This design was run with a modified .lib file in place of the original IHP SG13G2 PDK's. Gate delays, capacitances and power were changed (see the excerpt below), so these are not the results of the original IHP SG13G2. The PDK's .lef, .gds and wire RC files are unchanged.

`src/rtl/mac_neuron_pipe.sv`:
```
// Pipelined signed fixed-point multiply-accumulate neuron. It sums N_INPUTS
// rounded products plus a bias and emits one saturated result per group.
module mac_neuron_pipe #(
  parameter int BITSIZE  = 24,
  parameter int FRAC     = 16,
  parameter int N_INPUTS = 4
) (
  input  logic               clk,
  input  logic               rst,
  input  logic               in_valid,
  input  logic [BITSIZE-1:0] in_x,
  input  logic [BITSIZE-1:0] in_w,
  input  logic [BITSIZE-1:0] in_bias,
  output logic               out_valid,
  output logic [BITSIZE-1:0] out_data
);

  // Handshake: an element is consumed on every rising edge where in_valid=1.
  // There is no ready, and out_valid is a one-cycle pulse that is always taken.

  localparam int PW    = 2 * BITSIZE;
  localparam int TW    = PW - FRAC;
  localparam int ACC_W = TW + 8;
  localparam int CNT_W = (N_INPUTS > 1) ? $clog2(N_INPUTS) : 1;

  localparam logic [CNT_W-1:0]        CNT_LAST = CNT_W'(N_INPUTS - 1);
  localparam logic signed [PW-1:0]    RND      = PW'(1) << (FRAC - 1);
  localparam logic signed [ACC_W-1:0] SAT_MAX  =
    {{(ACC_W-BITSIZE+1){1'b0}}, {(BITSIZE-1){1'b1}}};
  localparam logic signed [ACC_W-1:0] SAT_MIN  =
    {{(ACC_W-BITSIZE+1){1'b1}}, {(BITSIZE-1){1'b0}}};

  // Element counter
  logic [CNT_W-1:0] cnt_q, cnt_d;
  logic             first_c, last_c;

  // Stage 1: product
  logic                      s1_valid_q, s1_first_q, s1_last_q;
  logic signed [PW-1:0]      s1_p_q;
  logic        [BITSIZE-1:0] s1_bias_q;

  // Stage 2: rounded, rescaled term
  logic                      s2_valid_q, s2_first_q, s2_last_q;
  logic signed [ACC_W-1:0]   s2_t_q;
  logic        [BITSIZE-1:0] s2_bias_q;

  // Stage 3: accumulator
  logic                      s3_valid_q, s3_last_q;
  logic signed [ACC_W-1:0]   acc_q, acc_d;

  // Stage 4: output register
  logic                      out_valid_q;
  logic        [BITSIZE-1:0] out_data_q, out_data_d;

  logic signed [PW-1:0]      prod_c;
  logic signed [PW-1:0]      rnd_c;
  logic signed [ACC_W-1:0]   t_c;
  logic signed [ACC_W-1:0]   bias_ext_c;

  assign first_c = (cnt_q == '0);
  assign last_c  = (cnt_q == CNT_LAST);
  assign cnt_d   = last_c ? '0 : cnt_q + CNT_W'(1);

  // Both operands are sign-extended to full width so 0x800000^2 cannot overflow.
  assign prod_c = $signed({{BITSIZE{in_x[BITSIZE-1]}}, in_x}) *
                  $signed({{BITSIZE{in_w[BITSIZE-1]}}, in_w});

  // Taking the top TW bits of the rounded product is the arithmetic shift by FRAC.
  assign rnd_c      = s1_p_q + RND;
  assign t_c        = {{8{rnd_c[PW-1]}}, rnd_c[PW-1:FRAC]};
  assign bias_ext_c = {{(ACC_W-BITSIZE){s2_bias_q[BITSIZE-1]}}, s2_bias_q};

  always_comb begin
    acc_d = acc_q;
    if (s2_valid_q) begin
      acc_d = s2_first_q ? (bias_ext_c + s2_t_q) : (acc_q + s2_t_q);
    end
  end

  always_comb begin
    out_data_d = acc_q[BITSIZE-1:0];
    if (acc_q > SAT_MAX) begin
      out_data_d = SAT_MAX[BITSIZE-1:0];
    end else if (acc_q < SAT_MIN) begin
      out_data_d = SAT_MIN[BITSIZE-1:0];
    end
  end

  always_ff @(posedge clk) begin
    if (rst) begin
      cnt_q       <= '0;
      s1_valid_q  <= 1'b0;
      s1_first_q  <= 1'b0;
      s1_last_q   <= 1'b0;
      s1_p_q      <= '0;
      s1_bias_q   <= '0;
      s2_valid_q  <= 1'b0;
      s2_first_q  <= 1'b0;
      s2_last_q   <= 1'b0;
      s2_t_q      <= '0;
      s2_bias_q   <= '0;
      s3_valid_q  <= 1'b0;
      s3_last_q   <= 1'b0;
      acc_q       <= '0;
      out_valid_q <= 1'b0;
      out_data_q  <= '0;
    end else begin
      if (in_valid) begin
        cnt_q <= cnt_d;
      end

      s1_valid_q <= in_valid;
      s1_first_q <= first_c;
      s1_last_q  <= last_c;
      s1_p_q     <= prod_c;
      s1_bias_q  <= in_bias;

      s2_valid_q <= s1_valid_q;
      s2_first_q <= s1_first_q;
      s2_last_q  <= s1_last_q;
      s2_t_q     <= t_c;
      s2_bias_q  <= s1_bias_q;

      s3_valid_q <= s2_valid_q;
      s3_last_q  <= s2_last_q;
      acc_q      <= acc_d;

      // acc_q still holds the finished group even if the next group starts now.
      out_valid_q <= s3_valid_q && s3_last_q;
      if (s3_valid_q && s3_last_q) begin
        out_data_q <= out_data_d;
      end
    end
  end

  assign out_valid = out_valid_q;
  assign out_data  = out_data_q;

endmodule
```
`config.mk`:
```
export PLATFORM = ihp-sg13g2
export DESIGN_NAME = mac_neuron_pipe
export DESIGN_NICKNAME = d
export VERILOG_FILES = /design/src/rtl/mac_neuron_pipe.sv
export SDC_FILE = /design/constraint.sdc
export NUM_CORES = 2
export LEC_CHECK = 0
export BUFFER_PORTS_ARGS = -buffer_cell sg13g2_buf_2
export CAP_MARGIN = 20
export CORE_UTILIZATION = 50
export CTS_BUF_LIST = sg13g2_buf_8
export CTS_CLUSTER_DIAMETER = 30
export DETAILED_ROUTE_END_ITERATION = 8
export GPL_TIMING_DRIVEN = 0
export LIB_FILES = /design/modified/sg13g2_stdcell_typ_1p20V_25C.lib
export PLACE_DENSITY_LB_ADDON = 0.12
export SKIP_LAST_GASP = 1
export SYNTH_ARGS = -nofsm -noshare
export SYNTH_HDL_FRONTEND = slang
export SYNTH_SLANG_ARGS = --single-unit
```
`constraint.sdc`:
```
create_clock -name clk -period 17.9 [get_ports clk]
set_input_delay 3.58 -clock clk [delete_from_list [all_inputs] [get_ports clk]]
set_output_delay 3.58 -clock clk [all_outputs]
set_load 0.1 [all_outputs]
```
`ihp-sg13g2_excerpts/config.mk`:
```
# From ihp-sg13g2/config.mk (excerpt)
# The design's config.mk overrides what is set with ?=.
export DONT_USE_CELLS += \
sg13g2_lgcp_1 \
sg13g2_sighold \
sg13g2_slgcp_1 \
sg13g2_dfrbp_2
export IO_PLACER_V ?= Metal2
export IO_PLACER_H ?= Metal3
export MIN_ROUTING_LAYER    ?= Metal2
export MAX_ROUTING_LAYER    ?= Metal5
```
`ihp-sg13g2_excerpts/tech.lef`:
```
# From ihp-sg13g2/lef/sg13g2_tech.lef (excerpt)
LAYER Metal1
  TYPE ROUTING ;
  DIRECTION HORIZONTAL ;
  PITCH 0.42 ;
  WIDTH 0.16 ;
END Metal1
LAYER Metal2
  TYPE ROUTING ;
  DIRECTION VERTICAL ;
  PITCH 0.48 ;
  WIDTH 0.20 ;
END Metal2
LAYER Metal3
  TYPE ROUTING ;
  DIRECTION HORIZONTAL ;
  PITCH 0.42 ;
  WIDTH 0.20 ;
END Metal3
LAYER Metal4
  TYPE ROUTING ;
  DIRECTION VERTICAL ;
  PITCH 0.48 ;
  WIDTH 0.20 ;
END Metal4
LAYER Metal5
  TYPE ROUTING ;
  DIRECTION HORIZONTAL ;
  PITCH 0.42 ;
  WIDTH 0.20 ;
END Metal5
# From ihp-sg13g2/lef/sg13g2_stdcell.lef (excerpt)
SITE CoreSite
  CLASS CORE ;
  SIZE 0.48 BY 3.78 ;
END CoreSite
```
`ihp-sg13g2_excerpts/setRC.tcl`:
```
# From ihp-sg13g2/setRC.tcl (excerpt)
# kohm/um and pF/um, for estimates until the routed wires are extracted.
set_layer_rc -layer Metal2 -resistance 2.53519E-03 -capacitance 1.69121E-04
set_layer_rc -layer Metal3 -resistance 1.54329E-03 -capacitance 1.82832E-04
set_layer_rc -layer Metal4 -resistance 6.31424E-04 -capacitance 1.66454E-04
set_layer_rc -layer Metal5 -resistance 6.84051E-04 -capacitance 8.57431E-05
set_wire_rc -signal -resistance 2.07259E-03 -capacitance 1.73072E-04
set_wire_rc -clock -resistance 2.48603E-03 -capacitance 1.44812E-04
```
`ihp-sg13g2_excerpts/modified/cells.lib`:
```
/* modified .lib: these are not the original PDK's values */
/* Excerpt of the modified library that the flow read. It holds, for a selection of cell families,
   the type with the most total area after synthesis. Some cells of the worst setup path after
   synthesis are included. Delay tables are given for some arcs of that path, cut to the rows and
   columns near its slews and loads. Where several tables fit an arc's edges, the slowest sets its
   delay; tables that set no delay on this path are left out. Further tables are examples, with
   their first few index points only. Everything else is left out. */
/* /design/modified/sg13g2_stdcell_typ_1p20V_25C.lib (modified) */
library (sg13g2_stdcell_typ_1p20V_25C) {
  delay_model : table_lookup;
  capacitive_load_unit (1,pf);
  leakage_power_unit : "1pW";
  time_unit : "1ns";
  voltage_unit : "1V";
  nom_voltage : 1.2;
  power_lut_template (POWER_7x7ds1) {
    variable_1 : input_transition_time;
    variable_2 : total_output_net_capacitance;
  }
  lu_table_template (TIMING_DELAY_7x7ds1) {
    variable_1 : input_net_transition;
    variable_2 : total_output_net_capacitance;
  }
  power_lut_template (passive_POWER_7x1ds1) {
    variable_1 : input_transition_time;
  }
  cell (sg13g2_a21oi_1) {
    area : 9.072;
    cell_leakage_power : 127.069;
    pin (Y) {
      direction : "output";
      function : "!((A1*A2)+B1)";
    }
    pin (A1) {
      direction : "input";
      capacitance : 0.00268239;
    }
    pin (A2) {
      direction : "input";
      capacitance : 0.00271405;
    }
    pin (B1) {
      direction : "input";
      capacitance : 0.00256168;
    }
  }
  cell (sg13g2_a221oi_1) {
    area : 14.5152;
    pin (Y) {
      direction : "output";
      function : "!((A1*A2)+(B1*B2)+C1)";
      timing () {
        related_pin : "B1";
        timing_sense : negative_unate;
        timing_type : combinational;
        when : "(A1 * !A2 * B2 * !C1)";
        cell_rise (TIMING_DELAY_7x7ds1) {
          index_1 ("0.0186, 0.0966");
          index_2 ("0.001, 0.0234");
          values ( \
            "0.0677593, 0.210325", \
            "0.0866945, 0.231425" \
          );
        }
      }
    }
    pin (A1) {
      direction : "input";
      capacitance : 0.00264023;
    }
    pin (A2) {
      direction : "input";
      capacitance : 0.0026722;
    }
    pin (B1) {
      direction : "input";
      capacitance : 0.00260283;
    }
    pin (B2) {
      direction : "input";
      capacitance : 0.00268833;
    }
    pin (C1) {
      direction : "input";
      capacitance : 0.00254175;
    }
  }
  cell (sg13g2_and2_1) {
    area : 9.072;
    cell_leakage_power : 279.348;
    pin (X) {
      direction : "output";
      function : "(A*B)";
    }
    pin (A) {
      direction : "input";
      capacitance : 0.00203405;
    }
    pin (B) {
      direction : "input";
      capacitance : 0.0020289;
    }
  }
  cell (sg13g2_and4_1) {
    area : 14.5152;
    pin (X) {
      direction : "output";
      function : "(A*B*C*D)";
      timing () {
        related_pin : "D";
        timing_sense : positive_unate;
        timing_type : combinational;
        cell_rise (TIMING_DELAY_7x7ds1) {
          index_1 ("0.0186, 0.0966");
          index_2 ("0.001, 0.0234");
          values ( \
            "0.113132, 0.180237", \
            "0.135771, 0.203187" \
          );
        }
      }
    }
    pin (A) {
      direction : "input";
      capacitance : 0.00189582;
    }
    pin (B) {
      direction : "input";
      capacitance : 0.00199663;
    }
    pin (C) {
      direction : "input";
      capacitance : 0.00199295;
    }
    pin (D) {
      direction : "input";
      capacitance : 0.00199932;
    }
  }
  cell (sg13g2_buf_1) {
    area : 7.2576;
    cell_leakage_power : 226.15;
    pin (X) {
      direction : "output";
      function : "A";
    }
    pin (A) {
      direction : "input";
      capacitance : 0.00278397;
    }
  }
  cell (sg13g2_buf_8) {
    area : 23.5872;
    pin (X) {
      direction : "output";
      function : "A";
      timing () {
        related_pin : "A";
        timing_sense : positive_unate;
        timing_type : combinational;
        cell_rise (TIMING_DELAY_7x7ds1) {
          index_1 ("0.0186, 0.0966, 0.174");
          index_2 ("0.001, 0.1872");
          values ( \
            "0.0720728, 0.166037", \
            "0.120845, 0.216327", \
            "0.152576, 0.25059" \
          );
        }
      }
    }
    pin (A) {
      direction : "input";
      capacitance : 0.0105359;
    }
  }
  cell (sg13g2_dfrbpq_1) {
    area : 48.9888;
    cell_leakage_power : 816.826;
    pin (Q) {
      direction : "output";
      function : "IQ";
      timing () {
        related_pin : "CLK";
        timing_sense : non_unate;
        timing_type : rising_edge;
        cell_rise (TIMING_DELAY_7x7ds1) {
          index_1 ("0.0186, 0.0966, 0.174");
          index_2 ("0.001, 0.0234, 0.039");
          values ( \
            "0.190701, 0.270298, 0.323144", \
            "0.236537, 0.316836, 0.369823", \
            "0.267853, 0.348005, 0.400979" \
          );
        }
      }
    }
    pin (CLK) {
      direction : "input";
      capacitance : 0.00285277;
      internal_power () {
        rise_power (passive_POWER_7x1ds1) {
          index_1 ("0.0186, 0.0966, 0.174");
          values ( \
            "0.00773276, 0.00746235, 0.00748083" \
          );
        }
      }
    }
    pin (D) {
      direction : "input";
      capacitance : 0.00146221;
    }
    pin (RESET_B) {
      direction : "input";
      capacitance : 0.00523926;
    }
    ff (IQ,IQN) {
      clear : "RESET_B'";
      clocked_on : "CLK";
      next_state : "D";
    }
  }
  cell (sg13g2_inv_1) {
    area : 5.4432;
    cell_leakage_power : 94.5048;
    pin (Y) {
      direction : "output";
      function : "!(A)";
      timing () {
        related_pin : "A";
        timing_sense : negative_unate;
        timing_type : combinational;
        cell_rise (TIMING_DELAY_7x7ds1) {
          index_1 ("0.0186, 0.0966");
          index_2 ("0.001, 0.0234");
          values ( \
            "0.0240607, 0.0993294", \
            "0.0466051, 0.149033" \
          );
        }
      }
    }
    pin (A) {
      direction : "input";
      capacitance : 0.00338359;
    }
  }
  cell (sg13g2_mux2_1) {
    area : 18.144;
    cell_leakage_power : 401.533;
    pin (X) {
      direction : "output";
      function : "(!S*A0)+(S*A1)";
      timing () {
        related_pin : "A0";
        timing_sense : positive_unate;
        timing_type : combinational;
        cell_rise (TIMING_DELAY_7x7ds1) {
          index_1 ("0.0186, 0.0966");
          index_2 ("0.001, 0.0234, 0.039");
          values ( \
            "0.0536561, 0.101618, 0.131766", \
            "0.0777754, 0.125964, 0.156177" \
          );
        }
      }
    }
    pin (A0) {
      direction : "input";
      capacitance : 0.0025303;
    }
    pin (A1) {
      direction : "input";
      capacitance : 0.002625;
    }
    pin (S) {
      direction : "input";
      capacitance : 0.00459578;
    }
  }
  cell (sg13g2_nand2_1) {
    area : 7.2576;
    cell_leakage_power : 103.994;
    pin (Y) {
      direction : "output";
      function : "!(A*B)";
      timing () {
        related_pin : "B";
        timing_sense : negative_unate;
        timing_type : combinational;
        cell_fall (TIMING_DELAY_7x7ds1) {
          index_1 ("0.0186, 0.0966, 0.174");
          index_2 ("0.001, 0.0234");
          values ( \
            "0.0382164, 0.139711", \
            "0.0650669, 0.179915", \
            "0.0806286, 0.214031" \
          );
        }
      }
      internal_power () {
        related_pin : "B";
        rise_power (POWER_7x7ds1) {
          index_1 ("0.0186, 0.0966, 0.174");
          index_2 ("0.001, 0.0234");
          values ( \
            "0.00145779, 0.00156805", \
            "0.00134379, 0.00146632", \
            "0.00143073, 0.00142023" \
          );
        }
      }
    }
    pin (A) {
      direction : "input";
      capacitance : 0.00349198;
    }
    pin (B) {
      direction : "input";
      capacitance : 0.00360353;
    }
  }
  cell (sg13g2_nor2_1) {
    area : 7.2576;
    cell_leakage_power : 98.679;
    pin (Y) {
      direction : "output";
      function : "!(A+B)";
      timing () {
        related_pin : "B";
        timing_sense : negative_unate;
        timing_type : combinational;
        cell_rise (TIMING_DELAY_7x7ds1) {
          index_1 ("0.0186, 0.0966");
          index_2 ("0.001, 0.0234, 0.039");
          values ( \
            "0.0336715, 0.15949, 0.245078", \
            "0.0554024, 0.193029, 0.278712" \
          );
        }
      }
    }
    pin (A) {
      direction : "input";
      capacitance : 0.00316231;
    }
    pin (B) {
      direction : "input";
      capacitance : 0.00303582;
    }
  }
  cell (sg13g2_o21ai_1) {
    area : 9.072;
    cell_leakage_power : 146.902;
    pin (Y) {
      direction : "output";
      function : "!((A1+A2)*B1)";
      timing () {
        related_pin : "A1";
        timing_sense : negative_unate;
        timing_type : combinational;
        cell_fall (TIMING_DELAY_7x7ds1) {
          index_1 ("0.0186, 0.0966, 0.174");
          index_2 ("0.001, 0.0234");
          values ( \
            "0.050977, 0.155522", \
            "0.0805334, 0.194211", \
            "0.0988746, 0.226928" \
          );
        }
      }
    }
    pin (A1) {
      direction : "input";
      capacitance : 0.003911;
    }
    pin (A2) {
      direction : "input";
      capacitance : 0.0038751;
    }
    pin (B1) {
      direction : "input";
      capacitance : 0.00372317;
    }
  }
  cell (sg13g2_or2_1) {
    area : 9.072;
    cell_leakage_power : 182.683;
    pin (X) {
      direction : "output";
      function : "(A+B)";
      timing () {
        related_pin : "A";
        timing_sense : positive_unate;
        timing_type : combinational;
        cell_rise (TIMING_DELAY_7x7ds1) {
          index_1 ("0.0186, 0.0966");
          index_2 ("0.001, 0.0234");
          values ( \
            "0.0383294, 0.0831919", \
            "0.0636007, 0.108819" \
          );
        }
      }
    }
    pin (A) {
      direction : "input";
      capacitance : 0.00202437;
    }
    pin (B) {
      direction : "input";
      capacitance : 0.00188364;
    }
  }
  cell (sg13g2_tiehi) {
    area : 7.2576;
    cell_leakage_power : 125.423;
    pin (L_HI) {
      direction : "output";
      function : "1";
    }
  }
  cell (sg13g2_xnor2_1) {
    area : 14.5152;
    cell_leakage_power : 348.633;
    pin (Y) {
      direction : "output";
      function : "!(A^B)";
      timing () {
        related_pin : "A";
        timing_sense : positive_unate;
        timing_type : combinational;
        when : "B";
        cell_fall (TIMING_DELAY_7x7ds1) {
          index_1 ("0.0186, 0.0966");
          index_2 ("0.001, 0.0234");
          values ( \
            "0.0904151, 0.213296", \
            "0.135552, 0.258691" \
          );
        }
      }
      internal_power () {
        related_pin : "B";
        rise_power (POWER_7x7ds1) {
          index_1 ("0.0186, 0.0966, 0.174");
          index_2 ("0.001, 0.0234, 0.039");
          values ( \
            "0.00644327, 0.0064165, 0.00627032", \
            "0.00617015, 0.00629785, 0.00626682", \
            "0.00617467, 0.00630914, 0.0062646" \
          );
        }
      }
    }
    pin (A) {
      direction : "input";
      capacitance : 0.00539692;
    }
    pin (B) {
      direction : "input";
      capacitance : 0.00488478;
    }
  }
}
```
(results with the modified .lib)
; Word level (Yosys, flattened, before mapping)
; Index checks and enable logic that the tools add are counted.
[op_classes]
addsub = 4
multipliers = 1
n_eq_ne = 1
n_lt_le_gt_ge = 2
reduce_logical = 2
muxes = 4
[ops]
columns = op, count
row1 = adder 48 x 17 -> 48 bit (second input constant), 1
row2 = multiplier 24 x 24 -> 48 bit, 1
row3 = 2-to-1 mux 24 bit, 2
row4 = adder 40 x 32 -> 40 bit, 1
row5 = > comparator 40 x 24 -> 1 bit (second input constant), 1
row6 = < comparator 40 x 24 -> 1 bit (second input constant), 1
row7 = 2-to-1 mux 40 bit, 1
row8 = adder 24 x 32 -> 33 bit, 1
row9 = adder 2 x 1 -> 2 bit (second input constant), 1
row10 = == test 2 bit (second input constant), 1
row11 = logical NOT 2 bit, 1
row12 = 2-to-1 mux 2 bit, 1
row13 = logical AND 1 bit, 1
[word_totals]
ff_bits = 203
input_bits = 75
output_inout_bits = 25
wordCells = 30

; Depth between registers and ports, before layout
[logic_depth]
ltp_word = 3
mapped_depth = 40
depth_no_buf = 28

; Worst setup path before layout
; OpenSTA, ideal clock, no wires.
[synth_path]
path_kind = input to register
from = input port in_w[1]
to = register s1_p_q[46]
path_slack_ns = 9.764
n_path_buf = 5
stages = 33
arrival_time_ns = 7.986
t_required_ns = 17.750
setup_ns = 0.150
path_cell_list = buf_2 > buf_8 > xor2_1 > xor2_1 > nand2_1 > buf_8 > xnor2_1 > buf_4 > xnor2_1 > xnor2_1 > xor2_1 > xnor2_1 > xnor2_1 > xnor2_1 > xnor2_1 > xnor2_1 > xnor2_1 > xnor2_1 > and2_1 > buf_1 > nor2b_1 > and4_1 > nand3_1 > a221oi_1 > o21ai_1 > a21oi_2 > o21ai_1 > a21oi_2 > o21ai_1 > a221oi_1 > o21ai_1 > xnor2_1 > nor2_1
[synth_via]
elab_chain_len = 1
[synth_lines]
columns = element, line_no
row1 = from (decl), 12  ; input logic [BITSIZE-1:0] in_w,
row2 = multiplier 24 x 24 -> 48 bit, 65  ; assign prod_c = $signed({{BITSIZE{in_x[BITSIZE-1]}}, in_x}) *
row3 = to (signal assigned), 115  ; s1_p_q <= prod_c;
row4 = to (decl), 39  ; logic signed [PW-1:0] s1_p_q;
; No other way between the ends.
; A chain may end at the register's enable or synchronous reset.

; Worst setup path after layout
[layout_path]
from = input port in_w[8]
to = register s1_p_q[46]
; The elaborated chain is that of the path after synthesis.

; Cells and area after synthesis, for the excerpt's cell types
[synth_cells_by_type]
columns = cell, count, total_area_um2
row1 = xnor2_1, 923, 13397.5
row2 = dfrbpq_1, 188, 9209.9
row3 = nand2_1, 1069, 7758.4
row4 = o21ai_1, 678, 6150.8
row5 = a21oi_1, 430, 3901.0
row6 = buf_1, 517, 3752.2
row7 = nor2_1, 495, 3592.5
row8 = buf_8, 79, 1863.4
row9 = and2_1, 173, 1569.5
row10 = or2_1, 138, 1251.9
row11 = a221oi_1, 81, 1175.7
row12 = inv_1, 153, 832.8
row13 = mux2_1, 42, 762.0
row14 = and4_1, 33, 479.0
row15 = tiehi, 1, 7.3
row16 = types not in the excerpt (21), 1823, 21839.2
row17 = total, 6823, 77543.1

; Slew, load and delay along the worst setup path after synthesis
; OpenSTA, ideal clock, no wires.
[synth_launch]
path_kind = input to register
port_arrival_ns = 3.5800
[synth_path_arcs]
columns = cell, arc, edges, in_slew_ns, output_load_pF, arc_delay_ns
row1 = buf_2, A to X, rise to rise, 0.0000, 0.0180, 0.0943
row2 = buf_8, A to X, rise to rise, 0.0612, 0.0370, 0.1170
row3 = xor2_1, B to X, rise to rise, 0.0433, 0.0113, 0.1832
row4 = xor2_1, B to X, rise to rise, 0.1551, 0.0038, 0.1756
row5 = nand2_1, B to Y, rise to fall, 0.0809, 0.0212, 0.1607
row6 = buf_8, A to X, fall to fall, 0.1481, 0.0387, 0.1683
row7 = xnor2_1, A to Y, fall to rise, 0.0447, 0.0048, 0.1092
row8 = buf_4, A to X, rise to rise, 0.1147, 0.0255, 0.1806
row9 = xnor2_1, A to Y, rise to rise, 0.0594, 0.0049, 0.1283
row10 = xnor2_1, B to Y, rise to rise, 0.1022, 0.0131, 0.1952
row11 = xor2_1, A to X, rise to rise, 0.1841, 0.0049, 0.2020
row12 = xnor2_1, B to Y, rise to rise, 0.1047, 0.0111, 0.1794
row13 = (+9 left out), -, -, -, -, -
row14 = and4_1, D to X, rise to rise, 0.0804, 0.0075, 0.1506
row15 = nand3_1, C to Y, rise to fall, 0.0466, 0.0046, 0.0964
row16 = a221oi_1, B1 to Y, fall to rise, 0.0797, 0.0041, 0.1025
row17 = o21ai_1, A2 to Y, rise to fall, 0.0860, 0.0113, 0.1182
row18 = a21oi_2, A2 to Y, fall to rise, 0.0971, 0.0080, 0.0712
row19 = o21ai_1, A1 to Y, rise to fall, 0.0472, 0.0088, 0.0994
row20 = a21oi_2, A2 to Y, fall to rise, 0.0800, 0.0082, 0.0671
row21 = o21ai_1, A2 to Y, rise to fall, 0.0457, 0.0026, 0.0600
row22 = a221oi_1, A2 to Y, fall to rise, 0.0576, 0.0072, 0.1340
row23 = o21ai_1, A1 to Y, rise to fall, 0.1151, 0.0054, 0.1077
row24 = xnor2_1, A to Y, fall to fall, 0.0669, 0.0030, 0.1291
row25 = nor2_1, B to Y, fall to rise, 0.0577, 0.0014, 0.0472
[synth_capture]
arrival_time_ns = 7.9859
t_required_ns = 17.7498
path_slack_ns = 9.7639

(results with the modified .lib)
==> metrics.txt <==
RSZ-0062 raised after global routing false; n_diodes 0; LEAKAGE 9630 nW; cell count after synthesis 6823; Synth top cells by count nand2_1, xnor2_1, o21ai_1, buf_1, nor2_1; DRC violations left 0; r2r setup slk 13.00 ns; max_slew headroom 76.7%; FF-to-FF End acc_q[35]$_SDFFE_PP0P_; TritonCTS buffer count 49; max-fanout violation count 1; vias in the first global route 43.8k; Clock Latency Late Sink 0.46 ns; r2r startpoint acc_q[1]$_SDFFE_PP0P_; total power 7.31 mW; clk buf depth 3; setup TNS 0 ns; routed vias 47.5k; Die Ht 429 um; Tmin final 10.60 ns; outcome complete, but fails checks; crit path from in_w[8]; post-route ant nets 0; Hold WS 0.295 ns; leading area contributor after synthesis xnor2_1; clock skew 0.0155 ns; Max rail drop VDD 0.0117 V; period utilisation layout 59.2%; DP HPWL 184000 um; Post-CTS Setup Bufs 0; CP arrival 10.90 ns; CP startpoint kind input port; setup slack after layout 7.30 ns; Metal2 wire length 94500 um; Metal3 wire length 94200 um; layout cell share with drive strength beyond 1 5.35%; most frequent cell after synthesis nand2_1; number of synthesis warnings 1; Initial Util 50.7%; Yosys reg bits 188; Final Util 54.1%; GRT Total Usage 14.5%; Die X 429 um; Slew Viols, Final 0; commonest register cell after synthesis dfrbpq_1; Die ar. 184000 sq um; Seq/Total Area, Yosys 11.9%; CP Capture Type register; CP max FO 8; drt first pass iters 5; Hold Startpoint s1_valid_q$_SDFF_PP0_; post-synth top area share 17.3%; routed wire length 213000 um; Setup crit end s1_p_q[46]$_SDFF_PP0_; Post-layout nets 7493; # setup viols final 0; CTS tree built; gp weighted congestion 0.542; Final Hold Viols 0; io pins 100; Tapcells 0; hold_buf cts 0; Core Box Area 153000 sq um; Mapped Area 77600 sq um; fmax 94.4 MHz; wire per inst 28.7 um; failing checks fanout limit; Via-to-Cell Ratio 6.40; Metal4 WL 22100 um; GRT overflow 0; Worst-Margin Slew 0.584 ns; post-place setup slack 6.88 ns; CP Data Required Time 18.20 ns; initial antenna violation count 0; FP Rows 103; max incr delay on CP 0.42 ns; depth of the most critical reg-to-reg path 37; Power Dens Cells 88.4 nW/um^2; Max stage delay cell, worst path xnor2_1; cell mode on critical path xnor2_1; largest cells by area after synthesis xnor2_1, dfrbpq_1, nand2_1; root buffer cell buf_8; # H-tree levels 5; I/O Buffers 56; first-pass GRT wire length 310000 um; Avg Cell Area, Syn 11.4 sq um; largest net degree at the start of global routing 17; Yosys cell types 36; Clock Sinks 188; MaxCap Viol Count 0; clk slew on worst S/H paths 0.04 ns; CP Class input port to register; PostCTS Resize Cnt 0; class of the worst hold path register to register; Starting DRT DRC Count 3439; area grow syn2layout 6.74%
==> routing by layer <==
metal,track usage (%),up-vias,share of wire [%]
Metal1,-,23800,-
Metal2,32.8,21400,44
Metal5,0.300,-,0.90
Metal4,2.22,117,10
Metal3,23.6,2149,44
==> how the worst min path moves through the flow <==
stage / to / depth (start not counted)
6_report: s2_valid_q$_SDFF_PP0_ / 1
5_1_grt: s2_bias_q[22]$_SDFF_PP0_ / 1
4_1_cts: s2_bias_q[10]$_SDFF_PP0_ / 1
3_5_place_dp: s2_bias_q[19]$_SDFF_PP0_ / 1
3_3_place_gp: s2_bias_q[21]$_SDFF_PP0_ / 1
2_1_floorplan: s2_bias_q[0]$_SDFF_PP0_ / 1
==> area by class of cell <==
cell class	count	area, sq um
Buffer	799	9030
Sequential cell	188	9210
Tie cell	188	1360
Clock buffer	49	1160
Fill cell	9390	70300
Multi-Input combinational cell	5682	58500
Clock inverter	4	21.8
Inverter	153	833
Timing Repair Buffer	357	2690
==> registers in the layout, indices dropped and copies added (netlist names), 2 cells and up <==
name and count:
cnt_q 2, s2_bias_q 24, acc_q 40, s2_t_q 32
out_data 24, s1_p_q 33, s1_bias_q 24
==> kinds of logic (layout without fill, tap and decap cells) <==
family / Yosys count / after routing / share of synthesized area, %
compound gates: 1614 / 1614 / 20.9
xor+xnor: 1215 / 1215 / 22.7
buf+inv: 952 / 1362 / 12.7
flops: 188 / 188 / 11.9
mux: 42 / 42 / 0.983
other cells: 1 / 188 / 0.00936
simple gates: 2811 / 2811 / 30.7
==> through the flow <==
step                      instance area [sq um]  std cells
after floorplan                           78900       7010
after global placement                    79400       7066
after detailed placement                  81600       7367
after CTS                                 82800       7420
after global routing                      82800       7420
final                                     82800       7420
==> layout by cell type, fill, tap and decap left out, types with 75 or more instances in the layout <==
cell,count
nand2_1,1069
xnor2_1,923
buf_1,818
o21ai_1,678
nor2_1,495
a21oi_1,430
xor2_1,292
a22oi_1,212
a21o_1,209
dfrbpq_1,188
tiehi,188
and2_1,173
nand3_1,166
nand4_1,164
inv_1,157
buf_2,152
or2_1,138
nand2b_1,136
nor2b_1,133
buf_8,128
nor3_1,105
a221oi_1,81
buf_4,75
==> where the power goes <==
part	internal (mW)	total [mW]	switching, mW
registers	0.518	0.536	0.0170
clock network	0.261	0.399	0.130
logic	2.62	6.38	3.76
total	3.40	7.31	3.91
==> worst max-delay path: cells and delay by family <==
family / cells / cell delay [ns]
compound gates: 8 / 0.91
buf+inv: 11 / 2.56
xor+xnor: 13 / 3.34
simple gates: 4 / 0.49
Power figures use the tool's default switching activity.
